==> src/rtl/food_spawner_grid.sv <==
// food_spawner_grid: LFSR food placement on a 2^G x 2^G board with
// linear-scan fallback, eat detection, saturating score, full flag.
module food_spawner_grid #(
  parameter int          GRID_BITS = 3,
  parameter int          MAX_TRIES = 4,
  parameter logic [15:0] SEED      = 16'hACE1,
  parameter int          SCORE_W   = 8
) (
  input  logic                             clk_food,
  input  logic                             reset,
  input  logic [(1<<(2*GRID_BITS))-1:0]    occupancy,
  input  logic [GRID_BITS-1:0]             head_x,
  input  logic [GRID_BITS-1:0]             head_y,
  input  logic                             move_valid,
  output logic [GRID_BITS-1:0]             food_x,
  output logic [GRID_BITS-1:0]             food_y,
  output logic                             food_valid,
  output logic                             food_eaten,
  output logic                             new_food_collision,
  output logic                             board_full,
  output logic [SCORE_W-1:0]               score
);
  localparam int IW = 2 * GRID_BITS;
  localparam int NN = 1 << IW;
  localparam int TW = $clog2(MAX_TRIES + 1);

  typedef enum logic [2:0] {
    SPAWN, CHECK, SCAN, ACTIVE, FULL
  } state_t;

  state_t        state;
  state_t        state_nx;
  logic [15:0]   lfsr;
  logic [IW-1:0] cand;
  logic [IW-1:0] ptr;
  logic [IW-1:0] scan_cnt;
  logic [IW-1:0] food;
  logic [TW-1:0] tries;
  logic          last_try;
  logic          scan_last;
  logic          eat;
  logic          do_latch;
  logic          do_place_c;
  logic          do_coll;
  logic          do_scan_go;
  logic          do_place_s;
  logic          do_step;
  logic          do_full;
  logic          do_eat;

  // cell index y*N+x is just {y,x}, so the candidate is lfsr[IW-1:0]
  assign last_try  = (int'(tries) + 1 >= MAX_TRIES);
  assign scan_last = (scan_cnt == IW'(NN - 2));
  assign eat       = move_valid
                   && (head_x == food[GRID_BITS-1:0])
                   && (head_y == food[IW-1:GRID_BITS]);
  assign food_x    = food[GRID_BITS-1:0];
  assign food_y    = food[IW-1:GRID_BITS];

  // free-running Fibonacci LFSR
  always_ff @(posedge clk_food or posedge reset) begin
    if (reset) lfsr <= SEED;
    else       lfsr <= {lfsr[14:0],
                        lfsr[15] ^ lfsr[13] ^ lfsr[12] ^ lfsr[10]};
  end

  // state register
  always_ff @(posedge clk_food or posedge reset) begin
    if (reset) state <= SPAWN;
    else       state <= state_nx;
  end

  // next-state decode
  always_comb begin
    state_nx = state;
    unique case (state)
      SPAWN:  state_nx = CHECK;
      CHECK: begin
        if (!occupancy[cand]) state_nx = ACTIVE;
        else if (last_try)    state_nx = SCAN;
        else                  state_nx = SPAWN;
      end
      SCAN: begin
        if (!occupancy[ptr]) state_nx = ACTIVE;
        else if (scan_last)  state_nx = FULL;
      end
      ACTIVE: if (eat) state_nx = SPAWN;
      FULL:   state_nx = FULL;
      default: state_nx = SPAWN;
    endcase
  end

  // per-state datapath strobes
  always_comb begin
    do_latch   = 1'b0;
    do_place_c = 1'b0;
    do_coll    = 1'b0;
    do_scan_go = 1'b0;
    do_place_s = 1'b0;
    do_step    = 1'b0;
    do_full    = 1'b0;
    do_eat     = 1'b0;
    unique case (state)
      SPAWN: do_latch = 1'b1;
      CHECK: begin
        if (!occupancy[cand]) begin
          do_place_c = 1'b1;
        end else begin
          do_coll    = 1'b1;
          do_scan_go = last_try;
        end
      end
      SCAN: begin
        if (!occupancy[ptr]) do_place_s = 1'b1;
        else if (scan_last)  do_full    = 1'b1;
        else                 do_step    = 1'b1;
      end
      ACTIVE: do_eat = eat;
      default: ;
    endcase
  end

  // registered datapath and outputs
  always_ff @(posedge clk_food or posedge reset) begin
    if (reset) begin
      cand               <= '0;
      ptr                <= '0;
      scan_cnt           <= '0;
      tries              <= '0;
      food               <= '0;
      food_valid         <= 1'b0;
      food_eaten         <= 1'b0;
      new_food_collision <= 1'b0;
      board_full         <= 1'b0;
      score              <= '0;
    end else begin
      food_eaten         <= do_eat;
      new_food_collision <= do_coll;
      if (do_latch) cand <= lfsr[IW-1:0];
      if (do_coll) tries <= do_scan_go ? '0 : tries + 1'b1;
      if (do_scan_go) begin
        ptr      <= cand + 1'b1;
        scan_cnt <= '0;
      end
      if (do_step) begin
        ptr      <= ptr + 1'b1;
        scan_cnt <= scan_cnt + 1'b1;
      end
      if (do_place_c) begin
        food       <= cand;
        food_valid <= 1'b1;
        tries      <= '0;
      end
      if (do_place_s) begin
        food       <= ptr;
        food_valid <= 1'b1;
      end
      if (do_full) begin
        board_full <= 1'b1;
        food_valid <= 1'b0;
      end
      if (do_eat) begin
        food_valid <= 1'b0;
        if (score != '1) score <= score + 1'b1;
      end
    end
  end
endmodule
==> config.mk <==
export PLATFORM = asap7
export DESIGN_NAME = food_spawner_grid
export DESIGN_NICKNAME = d
export VERILOG_FILES = /design/src/rtl/food_spawner_grid.sv
export SDC_FILE = /design/constraint.sdc
export NUM_CORES = 1
export LEC_CHECK = 0
export BUFFER_PORTS_ARGS = -buffer_cell BUFx2_ASAP7_75t_R
export CORE_MARGIN = 1
export CORE_UTILIZATION = 25
export CORNER = TC
export DETAILED_ROUTE_END_ITERATION = 12
export PLACE_DENSITY = 0.47
export SETUP_SLACK_MARGIN = 10.0
export SLEW_MARGIN = 20
export SYNTH_ARGS = -nofsm -noshare
export SYNTH_HDL_FRONTEND = slang
export SYNTH_SLANG_ARGS = --single-unit
export TNS_END_PERCENT = 5
==> constraint.sdc <==
# times in ps, capacitances in fF
create_clock -name clk_food -period 400 [get_ports clk_food]
set_input_delay 80 -clock clk_food [delete_from_list [all_inputs] [get_ports clk_food]]
set_output_delay 80 -clock clk_food [all_outputs]
set_load 2 [all_outputs]
==> asap7_excerpts/config.mk <==
# Some lines of asap7/config.mk
# The design's config.mk overrides what is set with ?=.
export DONT_USE_CELLS          = *x1p*_ASAP7* *xp*_ASAP7*
export DONT_USE_CELLS          += SDF* ICG*
export IO_PLACER_H             ?= M4
export IO_PLACER_V             ?= M5
export PLACE_DENSITY ?= 0.60
export MIN_ROUTING_LAYER       ?= M2
export MIN_CLK_ROUTING_LAYER   ?= M4
export MAX_ROUTING_LAYER       ?= M7
==> asap7_excerpts/tech.lef <==
# Some lines of asap7/lef/asap7_tech_1x_201209.lef
LAYER M2
  TYPE ROUTING ;
  DIRECTION HORIZONTAL ;
  WIDTH 0.018 ;
  PITCH 0.045 0.036 ;
END M2
LAYER M3
  TYPE ROUTING ;
  DIRECTION VERTICAL ;
  PITCH 0.036 ;
  WIDTH 0.018 ;
END M3
LAYER M4
  TYPE ROUTING ;
  DIRECTION HORIZONTAL ;
  PITCH 0.048 ;
  WIDTH 0.024 ;
END M4
LAYER M5
  TYPE ROUTING ;
  DIRECTION VERTICAL ;
  PITCH 0.048 ;
  WIDTH 0.024 ;
END M5
LAYER M6
  TYPE ROUTING ;
  DIRECTION HORIZONTAL ;
  PITCH 0.064 ;
  WIDTH 0.032 ;
END M6
LAYER M7
  TYPE ROUTING ;
  DIRECTION VERTICAL ;
  PITCH 0.064 ;
  WIDTH 0.032 ;
  TYPE ROUTING ;
  DIRECTION VERTICAL ;
END M7
# Some lines of asap7/lef/asap7sc7p5t_28_R_1x_220121a.lef
SITE asap7sc7p5t
  CLASS CORE ;
  SIZE 0.054 BY 0.270 ;
END asap7sc7p5t
==> asap7_excerpts/setRC.tcl <==
# Some lines of asap7/setRC.tcl
# Resistance in kohm and capacitance in fF, per um of wire. Final timing uses extracted values instead.
set_layer_rc -layer M2 -resistance 4.62311E-02 -capacitance 1.84542E-01
set_layer_rc -layer M3 -resistance 3.63251E-02 -capacitance 1.53955E-01
set_layer_rc -layer M4 -resistance 2.03083E-02 -capacitance 1.89434E-01
set_layer_rc -layer M5 -resistance 1.93005E-02 -capacitance 1.71593E-01
set_layer_rc -layer M6 -resistance 1.18619E-02 -capacitance 1.76146E-01
set_layer_rc -layer M7 -resistance 1.25311E-02 -capacitance 1.47030E-01
set_wire_rc -signal -resistance 3.23151E-02 -capacitance 1.73323E-01
set_wire_rc -clock -resistance 5.13971E-02 -capacitance 1.44549E-01
==> asap7_excerpts/cells.lib <==
/* Parts of the Liberty data used for synthesis and timing (excerpt, values as in the source). It
   holds, for a selection of cell families, the type with the most total area after synthesis of the
   first run. It also covers part of the worst setup path after layout of the first run. Some of
   that path's arcs have their delay table, with only the index points near the path's slews and
   loads. Where several tables fit an arc's edges, the slowest sets its delay; tables that set no
   delay on this path are left out. Units and nominal conditions, the same in each file, are given
   once. Everything else is left out. */
/* asap7/lib/NLDM/asap7sc7p5t_AO_RVT_TT_nldm_211120.lib.gz */
library (asap7sc7p5t_AO_RVT_TT_nldm_211120) {
  delay_model : table_lookup;
  capacitive_load_unit (1,ff);
  leakage_power_unit : "1pW";
  time_unit : "1ps";
  voltage_unit : "1V";
  nom_temperature : 25;
  nom_voltage : 0.7;
  operating_conditions (PVT_0P7V_25C) {
    process : 1;
    temperature : 25;
    voltage : 0.7;
  }
  lu_table_template (delay_template_7x7_x1) {
    variable_1 : input_net_transition;
    variable_2 : total_output_net_capacitance;
  }
  cell (AO21x1_ASAP7_75t_R) {
    area : 0.08748;
    pin (Y) {
      direction : output;
      function : "(A1 * A2) + (B)";
      max_capacitance : 46.08;
      timing () {
        related_pin : "A1";
        timing_sense : positive_unate;
        timing_type : combinational;
        cell_fall (delay_template_7x7_x1) {
          index_1 ("10, 20, 40");
          index_2 ("0.72, 1.44");
          values ( \
            "21.1685, 24.2102", \
            "24.4273, 27.4572", \
            "29.9196, 33.0527" \
          );
        }
      }
    }
    pin (A1) {
      direction : input;
      capacitance : 0.556025;
      rise_capacitance : 0.556025;
      fall_capacitance : 0.547479;
    }
    pin (A2) {
      direction : input;
      capacitance : 0.57002;
      rise_capacitance : 0.57002;
      fall_capacitance : 0.56961;
    }
    pin (B) {
      direction : input;
      capacitance : 0.570737;
      rise_capacitance : 0.56451;
      fall_capacitance : 0.570737;
    }
  }
}
/* asap7/lib/NLDM/asap7sc7p5t_INVBUF_RVT_TT_nldm_220122.lib.gz */
library (asap7sc7p5t_INVBUF_RVT_TT_nldm_211120) {
  lu_table_template (delay_template_7x7_x1) {
    variable_1 : input_net_transition;
    variable_2 : total_output_net_capacitance;
  }
  cell (BUFx3_ASAP7_75t_R) {
    area : 0.08748;
    pin (Y) {
      direction : output;
      function : "A";
      max_capacitance : 92.16;
      timing () {
        related_pin : "A";
        timing_sense : positive_unate;
        timing_type : combinational;
        cell_rise (delay_template_7x7_x1) {
          index_1 ("10, 20, 40");
          index_2 ("1.44, 2.88, 5.76");
          values ( \
            "17.108, 19.5031, 23.7218", \
            "20.3993, 22.7706, 26.961", \
            "25.6271, 28.069, 32.3295" \
          );
        }
      }
    }
    pin (A) {
      direction : input;
      capacitance : 0.62959;
      rise_capacitance : 0.62959;
      fall_capacitance : 0.629566;
    }
  }
}
/* asap7/lib/NLDM/asap7sc7p5t_OA_RVT_TT_nldm_211120.lib.gz */
library (asap7sc7p5t_OA_RVT_TT_nldm_211120) {
  lu_table_template (delay_template_7x7_x1) {
    variable_1 : input_net_transition;
    variable_2 : total_output_net_capacitance;
  }
  cell (OA211x2_ASAP7_75t_R) {
    area : 0.11664;
    leakage_power () {
      value : 158.446;
    }
    pin (Y) {
      direction : output;
      function : "(A1 * B * C) + (A2 * B * C)";
      max_capacitance : 92.16;
      timing () {
        related_pin : "B";
        timing_sense : positive_unate;
        timing_type : combinational;
        when : "(A1 * A2 * C)";
        cell_fall (delay_template_7x7_x1) {
          index_1 ("5, 10, 20, 40");
          index_2 ("1.44, 2.88");
          values ( \
            "35.09, 39.0991", \
            "36.8354, 40.8781", \
            "40.1358, 44.159", \
            "47.7278, 51.6978" \
          );
        }
      }
    }
    pin (A1) {
      direction : input;
      capacitance : 0.488092;
      rise_capacitance : 0.483123;
      fall_capacitance : 0.488092;
    }
    pin (A2) {
      direction : input;
      capacitance : 0.516908;
      rise_capacitance : 0.516651;
      fall_capacitance : 0.516908;
    }
    pin (B) {
      direction : input;
      capacitance : 0.393812;
      rise_capacitance : 0.393812;
      fall_capacitance : 0.387549;
    }
    pin (C) {
      direction : input;
      capacitance : 0.404454;
      rise_capacitance : 0.404454;
      fall_capacitance : 0.395856;
    }
  }
}
/* asap7/lib/NLDM/asap7sc7p5t_SEQ_RVT_TT_nldm_220123.lib */
library (asap7sc7p5t_SEQ_RVT_TT_nldm_220123) {
  cell (DFFASRHQNx1_ASAP7_75t_R) {
    area : 0.37908;
    leakage_power () {
      value : 288.555;
    }
    pin (QN) {
      direction : output;
      function : "IQN";
      max_capacitance : 46.08;
    }
    pin (CLK) {
      direction : input;
      capacitance : 0.462899;
      rise_capacitance : 0.462899;
      fall_capacitance : 0.461096;
    }
    pin (D) {
      direction : input;
      capacitance : 0.561679;
      rise_capacitance : 0.561679;
      fall_capacitance : 0.558755;
    }
    pin (RESETN) {
      direction : input;
      capacitance : 0.73979;
      rise_capacitance : 0.73979;
      fall_capacitance : 0.737324;
    }
    pin (SETN) {
      direction : input;
      capacitance : 1.07945;
      rise_capacitance : 1.07724;
      fall_capacitance : 1.07945;
    }
    ff (IQN,IQNN) {
      clear : "!SETN";
      clocked_on : "CLK";
      next_state : "!D";
      preset : "!RESETN";
    }
  }
}
/* asap7/lib/NLDM/asap7sc7p5t_SIMPLE_RVT_TT_nldm_211120.lib.gz */
library (asap7sc7p5t_SIMPLE_RVT_TT_nldm_211120) {
  lu_table_template (delay_template_7x7_x1) {
    variable_1 : input_net_transition;
    variable_2 : total_output_net_capacitance;
  }
  cell (AND3x1_ASAP7_75t_R) {
    area : 0.08748;
    pin (Y) {
      direction : output;
      function : "(A * B * C)";
      max_capacitance : 46.08;
      timing () {
        related_pin : "A";
        timing_sense : positive_unate;
        timing_type : combinational;
        cell_fall (delay_template_7x7_x1) {
          index_1 ("10, 20, 40");
          index_2 ("1.44, 2.88");
          values ( \
            "18.288, 23.1611", \
            "21.6271, 26.5199", \
            "26.3348, 31.3535" \
          );
        }
      }
    }
    pin (A) {
      direction : input;
      capacitance : 0.589755;
      rise_capacitance : 0.589102;
      fall_capacitance : 0.589755;
    }
    pin (B) {
      direction : input;
      capacitance : 0.553015;
      rise_capacitance : 0.553015;
      fall_capacitance : 0.541101;
    }
    pin (C) {
      direction : input;
      capacitance : 0.55229;
      rise_capacitance : 0.55229;
      fall_capacitance : 0.539277;
    }
  }
  cell (NAND2x1_ASAP7_75t_R) {
    area : 0.08748;
    leakage_power () {
      value : 91.2355;
    }
    pin (Y) {
      direction : output;
      function : "(!A) + (!B)";
      max_capacitance : 46.08;
    }
    pin (A) {
      direction : input;
      capacitance : 0.990183;
      rise_capacitance : 0.990183;
      fall_capacitance : 0.953971;
    }
    pin (B) {
      direction : input;
      capacitance : 0.990331;
      rise_capacitance : 0.988843;
      fall_capacitance : 0.990331;
    }
  }
  cell (OR4x1_ASAP7_75t_R) {
    area : 0.10206;
    pin (Y) {
      direction : output;
      function : "(A) + (B) + (C) + (D)";
      max_capacitance : 46.08;
      timing () {
        related_pin : "B";
        timing_sense : positive_unate;
        timing_type : combinational;
        cell_fall (delay_template_7x7_x1) {
          index_1 ("10, 20, 40");
          index_2 ("0.72, 1.44");
          values ( \
            "35.3552, 39.434", \
            "37.5363, 41.6042", \
            "42.1769, 46.2311" \
          );
        }
      }
    }
    pin (A) {
      direction : input;
      capacitance : 0.596175;
      rise_capacitance : 0.596175;
      fall_capacitance : 0.592498;
    }
    pin (B) {
      direction : input;
      capacitance : 0.551855;
      rise_capacitance : 0.541074;
      fall_capacitance : 0.551855;
    }
    pin (C) {
      direction : input;
      capacitance : 0.547777;
      rise_capacitance : 0.537029;
      fall_capacitance : 0.547777;
    }
    pin (D) {
      direction : input;
      capacitance : 0.567232;
      rise_capacitance : 0.554792;
      fall_capacitance : 0.567232;
    }
  }
}
# == Yosys cells after proc, flatten, opt, wreduce, memory -nomap -nowiden ==
# Cells that the tools add are included.
# totals
input_bits,73
romBits,0
reg_bits,58
wordCells,82
latch_bits,0
output_inout_bits,18
ram_bits,0
n_memories,0
# classes
addsub,6
n_mux,39
n_mul,0
div_mod_pow,0
shifts,0
eq_ne,10
bitwise_logic,3
magnitude_cmp,3
reduce_logical,9
# ops
cell,count
6-bit two-way mux,6
1-bit two-way mux,22
"6-bit by 1-bit adder with 6-bit output, second input constant",3
3-bit two-way mux,6
3-bit one-hot mux with 5 select lines,1
"6-bit by 7-bit < comparator with 1-bit output, second input constant",2
1-bit binary-select mux with 6-bit select,2
"8-bit by 1-bit adder with 8-bit output, second input constant",1
"8-bit inequality test, second input constant",1
"3-bit by 2-bit == test with 1-bit output, second input constant",2
3-bit == test,2
"6-bit == test, second input constant",1
2-bit nonzero test,3
"3-bit by 1-bit adder with 4-bit output, second input constant",1
"4-bit by 3-bit >= comparator with 1-bit output, second input constant",1
2-bit two-way mux,2
2-bit AND reduction,2
4-bit nonzero test,1
"3-bit by 1-bit adder with 3-bit output, second input constant",1
"3-bit by 1-bit == test with 1-bit output, second input constant",1
"3-bit == test, second input constant",1
3-bit zero test,1
"3-bit inequality test, second input constant",1
1-bit XOR,3
2 further kinds,3

# == Logic depth before layout (Yosys ltp) ==
# Gate-level depths: netlist of the first run.
# logic_depth
word_depth,8
mapped_depth,12
ltp_nobuf,10

# == Worst setup path before layout of the first run ==
# No wires, ideal clock.
# synth_path
path_type,reg-to-reg
start,reg ptr[0]
end,reg ptr[5]
synth_period_minus_slack_ps,422.9
setup_slack_ps,-22.9
n_path_buf,3
setup_ps,8.5
arrival_ps,414.4
stages_incl_launch_ff,13
cell_sequence,DFFASRHQNx1 > BUFx12f > BUFx6f > OA211x2 > OA33x2 > AO21x1 > AND2x2 > AO21x2 > BUFx6f > AND3x1 > OA22x2 > OR4x1 > OA211x2
# synth_between
elab_chain_cells,5
elab_cells_between_ends,7
cone_classes,1 x add/sub; 5 x mux; 1 x reduce/logical
# synth_rtl
item,line,source
from (decl),35,logic [IW-1:0] ptr;
from (signal assigned),142,ptr <= cand + 1'b1;
from (signal assigned),146,ptr <= ptr + 1'b1;
1-bit binary-select mux with 6-bit select,114,if (!occupancy[ptr]) do_place_s = 1'b1;
1-bit two-way mux (implied by the code),114,
1-bit two-way mux,114,
1-bit two-way mux,103,unique case (state)
6-bit two-way mux or 2-bit nonzero test (tied branches),n/a,
# Several ways; a longest one is shown, not always the timed one. The select of a mux whose other input is x is not followed.
# A chain may end at the register's enable or synchronous reset.

# == Worst setup path after layout of the first run ==
# Ends and elaborated chain as after synthesis.

# == Use of the excerpt's cells after synthesis of the first run ==
# synth_cell_usage
cell_type,count,total_area_um2
DFFASRHQNx1,58,21.987
OA211x2,61,7.115
NAND2x1,78,6.823
AO21x1,13,1.137
OR4x1,10,1.021
AND3x1,7,0.612
BUFx3,6,0.525
other types (33),268,24.042
all cells,501,63.263

# == Slew, load and delay along the final worst setup path of the first run ==
# With extracted wires. A load is pins plus wire; the timer also models wire resistance, so a delay can differ from the table's value at that load.
# layout_launch
path_type,reg-to-reg
launch_clk_at_ps,61.8
# layout_path_arcs
cell_type,pins,edges,wire_delay_in_ps,in_slew_ps,fanout,load_cap_fF,arc_delay_ps,out_arrival_ps
DFFASRHQNx1,CLK -> QN,rise -> rise,0.0,21.2,3,2.17,66.1,127.9
BUFx3,A -> Y,rise -> rise,0.1,33.4,2,3.16,26.6,154.7
BUFx12f,A -> Y,rise -> rise,0.2,14.3,10,12.39,18.9,173.8
NAND2x1,A -> Y,rise -> fall,5.5,23.2,1,0.49,10.2,189.5
OA211x2,B -> Y,fall -> fall,0.0,8.6,1,0.64,34.1,223.6
OA33x2,A2 -> Y,fall -> fall,0.0,12.7,1,2.00,43.7,267.4
AO21x1,A1 -> Y,fall -> fall,0.5,19.3,1,0.60,23.7,291.6
AND2x2,A -> Y,fall -> fall,0.0,9.0,3,2.29,23.2,314.8
AO21x2,A2 -> Y,fall -> fall,0.2,13.0,5,4.74,32.7,347.7
AND3x1,A -> Y,fall -> fall,0.5,23.7,3,1.96,24.2,372.5
OA22x2,A1 -> Y,fall -> fall,0.1,17.2,3,2.90,31.4,404.0
OR4x1,B -> Y,fall -> fall,0.3,17.2,1,0.53,35.8,440.1
OA211x2,B -> Y,fall -> fall,0.1,12.5,1,0.59,35.3,475.4
# layout_path_end
arrival_ps,475.5
required_ps,455.7
setup_slack_ps,-19.8

==> results of run 1 <==
synth_stat cells (7+ instances only):
cell type	count	area [um^2]
INVx1	93	4.07
NAND2x1	78	6.82
OA211x2	61	7.12
DFFASRHQNx1	58	22.0
OA21x2	30	3.06
NOR2x1	17	1.49
OR2x2	16	1.40
OR3x1	15	1.31
XNOR2x2	15	2.41
AO21x1	13	1.14
AO221x1	11	1.60
BUFx2	11	0.802
OA33x2	10	1.46
OR4x1	10	1.02
AND2x2	9	0.787
OAI21x1	9	1.05
AND3x1	7	0.612
how the worst min path moves through the flow:
| stage | to | slack (ps) | cells after the start |
|---|---|---|---|
| CTS | lfsr[3] | 47 | 1 |
| global route | lfsr[3] | 49 | 1 |
| finish | lfsr[3] | 46 | 1 |
| global placement | lfsr[12] | 47 | 1 |
| floorplan | lfsr[10] | 47 | 1 |
| detailed placement | lfsr[8] | 47 | 1 |
cells in the final DEF, fill, tap and decap left out, types with 8 or more instances in the layout:
master       netlist  final
OA21x2            30     30
OA33x2            10     10
AO221x1           11     11
TIEHIx1            1     58
OA211x2           61     61
NOR2x1            17     17
INVx1             93     89
BUFx4              0      9
OAI21x1            9      9
DFFASRHQNx1       58     58
AND2x2             9      8
OR3x1             15     15
OR4x1             10     10
AO21x1            13     14
XNOR2x2           15     15
BUFx3              6     53
BUFx2             11     91
OR2x2             16     15
BUFx6f             6     13
NAND2x1           78     77
kinds of logic (layout without fill, tap and decap cells):
| family | count (synthesis) | in the layout | share of synthesized area, % |
|---|---|---|---|
| other | 1 | 58 | 0.0691 |
| xor gates and xnor gates | 17 | 17 | 4.31 |
| DFF | 58 | 58 | 34.8 |
| buffers and inverters | 121 | 277 | 11.0 |
| AOI/OAI and AO/OA | 146 | 147 | 27.4 |
| and+or+nand+nor | 158 | 158 | 22.5 |
where the power goes:
group | leakage [uW] | internal (uW) | switching, uW
combinational | 0.0533 | 522 | 425
sequential | 0.00931 | 197 | 42.8
clock | 0.00265 | 90.2 | 65.2
total | 0.0653 | 810 | 533
per-layer routing:
metal  vias to the layer above  GRT usage [%]  share of wire [%]
M7                           -              0                  0
M5                           0           2.25                4.9
M4                          79           1.66                7.4
M6                           0              0                  0
M3                         332           12.3                 47
M2                        2984           15.4                 41
M1                        2070              -                  -
final cells by class:
cell class	instances	area [um^2]	share of cell area (%)
Tie cell	58	2.54	3.02
Sequential cell	58	22.0	26.2
Multi-Input combinational cell	322	34.7	41.3
Timing Repair Buffer	167	15.2	18.1
Clock buffer	14	1.88	2.24
Tap cell	116	3.38	4.02
Clock inverter	2	0.160	0.191
Inverter	94	4.20	5.00
flip-flops by register name (all words and copies together), names as in the netlist, 3 cells and up:
register,count
lfsr,16
ptr,6
scan_cnt,6
cand,6
food,6
score,8
state,3
tries,3
stage by stage:
stage	setup WS, ps	hold slack (ps)	setup TNS [ps]	util, %	cell area [um^2]
after CTS	-18.2	47.5	-115	33.8	83.9
after floorplan	-22.6	46.6	-100	-	66.0
after global placement	-29.6	47.5	-345	32.0	79.5
after global routing	-26.6	48.8	-344	33.8	84.0
after detailed placement	-31.0	47.2	-374	32.0	79.5
final	-19.8	46.2	-147	33.8	84.0
timing repair:
item                                    4_1_cts  5_1_grt
endpoints found under the hold margin         0        0
pin swaps                                    14        6
gates cloned                                  7        0
endpoints found under the setup margin       23       24
setup buffers                                 5        0
resized for setup                            28        1
==> results.py, run 1 <==
metrics = {
    "global_route": {
        "first_global_vias": 5178,
        "grt_usage_pct": 6.43,
        "grt_pass1_wl_um": 2630,
        "grt_max_degree": 40,
        "grt_remaining_overflow": 0,
    },
    "sta": {
        "setup_viol_count_final": 18,
        "hold_viol_final": 0,
        "layout_min_cycle_time_ps": 420,
        "rsz0062_at_grt": "yes",
        "worst_pin_slew_ps": 185,
        "fin_crit_sh_pct": 105,
        "worst_slack_ps": -19.8,
        "finClkSkew_ps": 3.84,
        "max-slew-margin-rel_pct": 42.1,
        "drv_slew": 0,
        "timing.fmax_ghz": 2.38,
    },
    "setup_path": {
        "arrival_ps": 475,
        "slowest_stage": "DFFASRHQNx1",
        "ff2ff_path_depth": 12,
        "critPathCapture": "ptr[5]",
        "slowest_delay_ps": 66,
        "path_buf_inv": 2,
        "startpoint_type": "flop",
        "critPathRequiredTime_ps": 456,
        "critPathCaptureType": "flop",
        "r2r-end": "ptr[5]",
        "worst-setup-path-type": "flop to flop",
        "ff2ff_setup_slack_ps": -20,
        "crit_chain": "BUFx3, BUFx12f, NAND2x1, OA211x2, OA33x2, AO21x1, AND2x2, AO21x2, AND3x1, OA22x2, OR4x1, OA211x2",
        "critical_path_depth": 12,
        "crit_start": "ptr[0]",
        "r2r-start": "ptr[0]",
        "cp_max_fo": 10,
        "cpMostUsedCell": "OA211x2",
        "cp_top_family": "compound AO/OA/AOI/OAI gates",
    },
    "pwr": {
        "powerDensity_mw_per_mm2": 16000,
        "p_leak_uw": 0.0653,
        "vdd_drop_max_mv": 4.64,
        "p_total_uw": 1340,
    },
    "clocking": {
        "clk_pin_slew_ps": 21,
        "htree_levels": 3,
        "hold_buffers": 0,
        "cts_made_buffers": 9,
        "tritoncts": "done",
        "clk_path_buf_depth": 2,
        "clkSinkCount": 58,
        "clk_latency_ps": 62,
        "cts-root-buf": "BUFx4",
    },
    "yosys": {
        "ys_ff_latch": 58,
        "synth_ff_type": "DFFASRHQNx1",
        "seq_area_frac_synth_pct": 34.8,
        "postSynthAreaPerCell_um2": 0.126,
        "ys.warnings.count": 1,
        "synth.distinct_cells": 40,
        "ys_async_sr_fraction_pct": 100,
        "synthesis.area_um2": 63.3,
        "syn_inst": 501,
    },
    "routing": {
        "wl_m4_um": 125,
        "wl_m2_um": 698,
        "drtAntennaViolNets": 0,
        "vias": 5465,
        "drt_iter0_drc": 148,
        "avgRoutedWirePerCell_um": 2.04,
        "wirelength_um": 1700,
        "drc": 0,
        "firstDrtPassIters": 4,
        "routed-wl-m3_um": 790,
        "viasPerCell": 6.58,
    },
    "floorplan": {
        "num_rows": 58,
        "io_pins": 91,
        "die_x_um": 17.9,
        "dieArea_um2": 321,
        "core_area_um2": 249,
        "die_h_um": 17.9,
        "start_util_pct": 25.4,
    },
    "place": {
        "place_congestion": 0.597,
        "io_buffers": 90,
        "hpwl_um": 1310,
        "dp_cells": 803,
    },
    "layout": {
        "nFillCells": 1232,
        "syn2layout_area_growth_pct": 32.8,
        "drive_gt1_share_pct": 47.6,
        "insertedDiodeCount": 0,
        "final-instance-count-excl-fill": 831,
        "nNetsFinal": 783,
    },
    "worst_hold_path": {
        "holdCritPathClass": "flop to flop",
        "hp-start": "lfsr[2]",
    },
    "status": {
        "outcome": "finished, violations left",
        "violations": "negative setup slack",
    },
    "run": {
        "cap_violations": 0,
    },
}
Note: power is estimated with default switching activity, not from simulation.
==> run 2, diff against run 1 <==
--- a/config.mk
+++ b/config.mk
@@ -6,11 +6,14 @@
 export NUM_CORES = 1
 export LEC_CHECK = 0
 export BUFFER_PORTS_ARGS = -buffer_cell BUFx2_ASAP7_75t_R
+export CAP_MARGIN = 20
+export CELL_PAD_IN_SITES_DETAIL_PLACEMENT = 2
+export CELL_PAD_IN_SITES_GLOBAL_PLACEMENT = 2
 export CORE_MARGIN = 1
 export CORE_UTILIZATION = 25
 export CORNER = TC
 export DETAILED_ROUTE_END_ITERATION = 12
-export PLACE_DENSITY = 0.47
+export PLACE_DENSITY = 0.65
 export SETUP_SLACK_MARGIN = 10.0
 export SLEW_MARGIN = 20
 export SYNTH_ARGS = -nofsm -noshare
==> run 2 against run 1 <==
The run still ends with negative setup slack unresolved. Global-route usage is 0.63 points higher. Combinational power down 5.2%. Die area stayed put. Total power shrank 4.4%. Cell area shrank 3.1%. Fmax decreased by 2.0%. Core utilization fell by 1.0 points. Via count decreased by 3.2%. Register-to-register slack lost 9 ps. Cell count down 2.0%. Highest routed layer unchanged. Critical endpoint unchanged. First-iteration DRC count grew 37%. Hold slack worse by 11 ps.
==> results.py, run 2 (same netlist as run 1, synthesis figures left out) <==
metrics = {
    "pwr": {
        "p_leak_uw": 0.0612,
        "vdd_drop_max_mv": 4.64,
        "powerDensity_mw_per_mm2": 15800,
    },
    "global_route": {
        "grtUsagem2_pct": 16.8,
        "grt_usage_pct": 7.06,
        "grt_max_degree": 59,
        "grt_pass1_wl_um": 2860,
        "grt_remaining_overflow": 0,
        "m4_usage_pct": 1.87,
        "grtUsagem3_pct": 14.1,
        "first_global_vias": 5235,
        "top_usage_layer": "M2",
    },
    "clocking": {
        "clkSinkCount": 58,
        "cts_made_buffers": 9,
        "clk_latency_ps": 62,
        "clk_path_buf_depth": 2,
        "htree_levels": 3,
        "tritoncts": "done",
        "cts-root-buf": "BUFx4",
        "clk_pin_slew_ps": 21,
        "hold_buffers": 0,
    },
    "sta": {
        "hold_slack_ps": 34.8,
        "setup_viol_count_final": 21,
        "fin_crit_sh_pct": 107,
        "rsz0062_at_grt": "yes",
        "worst_slack_ps": -28.3,
        "max-slew-margin-rel_pct": 47.1,
        "finClkSkew_ps": 4.53,
        "drv_slew": 0,
        "layout_min_cycle_time_ps": 428,
        "timing.fmax_ghz": 2.33,
        "hold_viol_final": 0,
        "worst_pin_slew_ps": 169,
    },
    "setup_path": {
        "crit_start": "cand[0]",
        "startpoint_type": "flop",
        "path_buf_inv": 2,
        "slowest_delay_ps": 74,
        "arrival_ps": 484,
        "critPathCaptureType": "flop",
        "crit_chain": "BUFx6f, BUFx6f, NAND2x1, OA211x2, AO221x1, OA221x2, OR3x1, NAND2x1, AND3x4, NOR2x2, OR4x1, OA211x2",
        "worst-setup-path-type": "flop to flop",
        "slowest_stage": "DFFASRHQNx1",
        "cp_max_fo": 5,
        "r2r-start": "cand[0]",
        "cp_top_family": "simple AND/OR/NAND/NOR gates",
        "critPathRequiredTime_ps": 456,
    },
    "floorplan": {
        "io_pins": 91,
        "start_util_pct": 25.4,
        "die_h_um": 17.9,
        "core_area_um2": 249,
        "dieArea_um2": 321,
        "num_rows": 58,
        "die_x_um": 17.9,
    },
    "routing": {
        "vias": 5291,
        "drc": 0,
        "firstDrtPassIters": 3,
        "drtAntennaViolNets": 0,
        "avgRoutedWirePerCell_um": 2.35,
        "drt_iter0_drc": 203,
        "viasPerCell": 6.50,
        "wirelength_um": 1910,
    },
    "run": {
        "cap_violations": 0,
    },
    "layout": {
        "post-route-util_pct": 32.8,
        "largest_reg_flops": 16,
        "insertedDiodeCount": 0,
        "nFillCells": 1491,
        "reg.largest.list": "lfsr x16, score x8",
        "nNetsFinal": 766,
        "final_area_um2": 81.5,
        "syn2layout_area_growth_pct": 28.8,
        "drive_gt1_share_pct": 46.1,
        "final-instance-count-excl-fill": 814,
        "final_cell_mix": "91 x INVx1, 91 x BUFx2, 77 x NAND2x1",
        "top_register": "lfsr",
    },
    "place": {
        "place_congestion": 0.567,
        "dp_cells": 791,
        "io_buffers": 90,
        "hpwl_um": 1480,
        "placed_area_um2": 78.3,
    },
    "worst_hold_path": {
        "holdCritPathClass": "input port to asynchronous set/reset pin",
    },
    "status": {
        "outcome": "finished, violations left",
        "violations": "negative setup slack",
    },
}
[run 2: power by group]
group | switching [uW] | leakage [uW] | internal, uW | total, uW
sequential | 47.2 | 0.00931 | 197 | 245
clock | 66.1 | 0.00225 | 74.9 | 141
combinational | 419 | 0.0496 | 480 | 899
total | 532 | 0.0612 | 752 | 1280
[run 2: timing repair]
action	4_1_cts	5_1_grt
gates cloned	1	3
setup buffers	1	2
endpoints found under the setup margin	23	24
pin swaps	10	4
gates resized for setup	9	9
[run 2: path summary, 6_finish.rpt]
| path | depth (start not counted) | end | slack (ps) |
|---|---|---|---|
| min | 3 | lfsr[12] | 35 |
| max | 12 | ptr[5] | -28 |
| min reg2reg | 1 | lfsr[7] | 45 |
| min in group clk_food | 1 | lfsr[7] | 45 |
| max in group asynchronous | 3 | lfsr[15] | 278 |
| max reg2reg | 12 | ptr[5] | -28 |
[run 2: metal layers]
layer / up-vias / wire length [um] / share of wire (%)
M4: 33 / 126 / 6.6
M6: 0 / 0 / 0
M2: 2995 / 818 / 43
M3: 227 / 927 / 49
M5: 0 / 37 / 1.9
M1: 2036 / - / -
M7: - / 0 / 0
[run 2: layout make-up]
| cell class | count | area [um^2] | area share [%] |
|---|---|---|---|
| Clock buffer | 13 | 1.57 | 1.93 |
| Inverter | 94 | 4.16 | 5.10 |
| Multi-Input combinational cell | 322 | 34.7 | 42.6 |
| Clock inverter | 3 | 0.233 | 0.286 |
| Tie cell | 58 | 2.54 | 3.11 |
| Sequential cell | 58 | 22.0 | 27.0 |
| Timing Repair Buffer | 150 | 12.9 | 15.9 |
| Tap cell | 116 | 3.38 | 4.15 |
[run 2: stage by stage]
stage	setup slack, ps	TNS [ps]	power, uW
detailed placement	-27.1	-320	1110
global placement	-24.8	-243	1100
global route	-34.7	-508	1340
finish	-28.3	-325	1280
floorplan	-22.6	-100	922
CTS	-26.2	-329	1270
[run 2: tightest hold or removal path: cells and delay by family]
kind	cells	cell delay, ps
buffers and inverters	3	49
==> run 3, diff against run 2 <==
--- a/config.mk
+++ b/config.mk
@@ -9,10 +9,12 @@
 export CAP_MARGIN = 20
 export CELL_PAD_IN_SITES_DETAIL_PLACEMENT = 2
 export CELL_PAD_IN_SITES_GLOBAL_PLACEMENT = 2
-export CORE_MARGIN = 1
+export CORE_MARGIN = 0.75
 export CORE_UTILIZATION = 25
 export CORNER = TC
 export DETAILED_ROUTE_END_ITERATION = 12
+export GPL_ROUTABILITY_DRIVEN = 0
+export HOLD_SLACK_MARGIN = 3.0
 export PLACE_DENSITY = 0.65
 export SETUP_SLACK_MARGIN = 10.0
 export SLEW_MARGIN = 20
==> run 3 against run 2 <==
The run still ends with negative setup slack unresolved. Total power grew 2.7%. Die area is 5.5% lower. Clock power is essentially flat. Non-clock buffer count rose by 13. Sequential power is 2% lower. Global-route usage rose by 0.74 points. Fmax is 1.0% higher. Cell count rose by 1.6%. Largest cell class unchanged. Via count rose by 3.3%. Hold slack better by 9.5 ps. Highest routed layer unchanged. Sequential share of layout area is 0.55 points lower.
==> results.py, run 3 (same netlist as run 1, synthesis figures left out) <==
metrics = {
    "status": {
        "outcome": "finished, violations left",
        "violations": "negative setup slack",
    },
    "global_route": {
        "grt_pass1_wl_um": 2960,
        "first_global_vias": 5550,
        "grt_usage_pct": 7.80,
        "grt_max_degree": 31,
        "grt_remaining_overflow": 0,
    },
    "layout": {
        "multi_input_area_um2": 34.7,
        "nNetsFinal": 779,
        "seqCellArea_um2": 22.0,
        "nFillCells": 1506,
        "largest_reg_flops": 16,
        "layout_commonest_cell": "BUFx2",
        "syn2layout_area_growth_pct": 31.5,
        "insertedDiodeCount": 0,
        "top_register": "lfsr",
        "reg.largest.list": "lfsr x16, score x8",
        "final_cell_mix": "91 x BUFx2, 90 x INVx1, 77 x NAND2x1",
        "drive_gt1_share_pct": 47.5,
    },
    "floorplan": {
        "num_rows": 58,
        "core_area_um2": 249,
        "io_pins": 91,
        "start_util_pct": 25.4,
        "dieArea_um2": 303,
        "die_h_um": 17.4,
        "die_x_um": 17.4,
    },
    "routing": {
        "firstDrtPassIters": 4,
        "drc": 0,
        "drtAntennaViolNets": 0,
        "viasPerCell": 6.61,
        "drt_iter0_drc": 134,
        "wirelength_um": 1930,
        "avgRoutedWirePerCell_um": 2.33,
        "vias": 5468,
    },
    "clocking": {
        "tritoncts": "done",
        "cts_made_buffers": 9,
        "clkSinkCount": 58,
        "htree_levels": 3,
        "clk_pin_slew_ps": 22,
        "clk_latency_ps": 62,
        "clk_path_buf_depth": 2,
        "cts-root-buf": "BUFx4",
    },
    "place": {
        "io_buffers": 90,
        "place_ws_ps": -39.6,
        "hpwl_um": 1530,
    },
    "sta": {
        "max-slew-margin-rel_pct": 55.5,
        "fin_crit_sh_pct": 106,
        "worst_slack_ps": -23.9,
        "worst_pin_slew_ps": 142,
        "setup_viol_count_final": 19,
        "timing.fmax_ghz": 2.36,
        "hold_viol_final": 0,
        "drv_slew": 0,
        "finClkSkew_ps": 4.25,
        "layout_min_cycle_time_ps": 424,
        "rsz0062_at_grt": "yes",
        "hold_slack_ps": 44.3,
    },
    "setup_path": {
        "critPathCaptureType": "flop",
        "critPathRequiredTime_ps": 455,
        "cp_max_fo": 5,
        "worst-setup-path-type": "flop to flop",
        "startpoint_type": "flop",
        "arrival_ps": 479,
    },
    "worst_hold_path": {
        "holdCritPathClass": "flop to flop",
    },
    "pwr": {
        "p_total_uw": 1320,
        "powerDensity_mw_per_mm2": 15900,
        "vdd_drop_max_mv": 3.94,
        "p_leak_uw": 0.0635,
    },
    "run": {
        "cap_violations": 0,
    },
}
==> run 3: cell count changes in the layout (fill, tap and decap cells not counted) <==
| cell | previous run | this run |
|---|---|---|
| AO21x1 | 14 | 13 |
| BUFx12f | 1 | 3 |
| INVx1 | 91 | 90 |
| BUFx6f | 12 | 14 |
| BUFx3 | 42 | 50 |
| INVx3 | 2 | 3 |
| BUFx5 | 1 | 0 |
| AO21x2 | 1 | 2 |
| AND3x1 | 7 | 6 |
| AND3x2 | 0 | 1 |
| BUFx4f | 3 | 5 |
==> run 3: final timing paths <==
check	startpoint	end	slack [ps]	cells past startpoint
max in group asynchronous	reset	scan_cnt[3]	238	3
setup / recovery	cand[0]	ptr[5]	-24	13
hold reg to reg	lfsr[14]	lfsr[15]	44	1
hold / removal	lfsr[14]	lfsr[15]	44	1
setup reg to reg	cand[0]	ptr[5]	-24	13
min in group asynchronous	reset	lfsr[12]	46	2
==> run 3: through the flow <==
step / instance area, um^2 / TNS [ps] / util, % / std cells
after floorplan: 66.0 / -100 / - / 558
after global placement: 79.1 / -306 / 31.8 / 800
after detailed placement: 79.1 / -369 / 31.8 / 800
after CTS: 82.9 / -205 / 33.4 / 827
after global routing: 83.2 / -433 / 33.5 / 827
final: 83.2 / -230 / 33.5 / 827
==> run 3: cell type report <==
cell class	count	share of cell area [%]
sequential	58	26.4
timing repair buffer	163	17.5
clock inverter	3	0.281
inverter	94	5.03
clock buffer	13	1.89
tie	58	3.05
tap	116	4.07
multi-input combinational	322	41.7
==> run 3: layer usage <==
metal | global-route usage [%] | wire, um | vias up | share of wire (%)
M5 | 1.88 | 45 | 0 | 2.3
M6 | 0 | 0 | 0 | 0
M2 | 17.9 | 833 | 3143 | 43
M7 | 0 | 0 | - | 0
M4 | 1.62 | 101 | 41 | 5.2
M3 | 16.4 | 948 | 222 | 49
M1 | - | - | 2062 | -
==> run 3: power breakdown <==
group | leakage, uW | internal [uW] | switching [uW]
Combinational | 0.0520 | 507 | 432
Sequential | 0.00931 | 197 | 41.4
Clock | 0.00225 | 74.9 | 65.9
==> run 3: what timing repair did <==
| action | 4_1_cts | 5_1_grt |
|---|---|---|
| endpoints found under the hold margin | 0 | 0 |
| setup buffers | 7 | 0 |
| hold buffers | 0 | 0 |
| gates cloned | 4 | 0 |
| pin swaps | 8 | 3 |
| resized for setup | 28 | 4 |
| setup endpoints to repair | 23 | 23 |
==> run 3: critical path: stages, from the launching register on <==
cell	delay (ps)
DFFASRHQNx1	66
BUFx3	26
BUFx6f	20
BUFx6f	17
NAND2x2	7
OA211x2	34
AO221x1	31
OA221x2	39
OR3x1	37
NAND2x1	16
AND3x4	34
NOR2x2	16
OR4x1	35
OA211x2	36
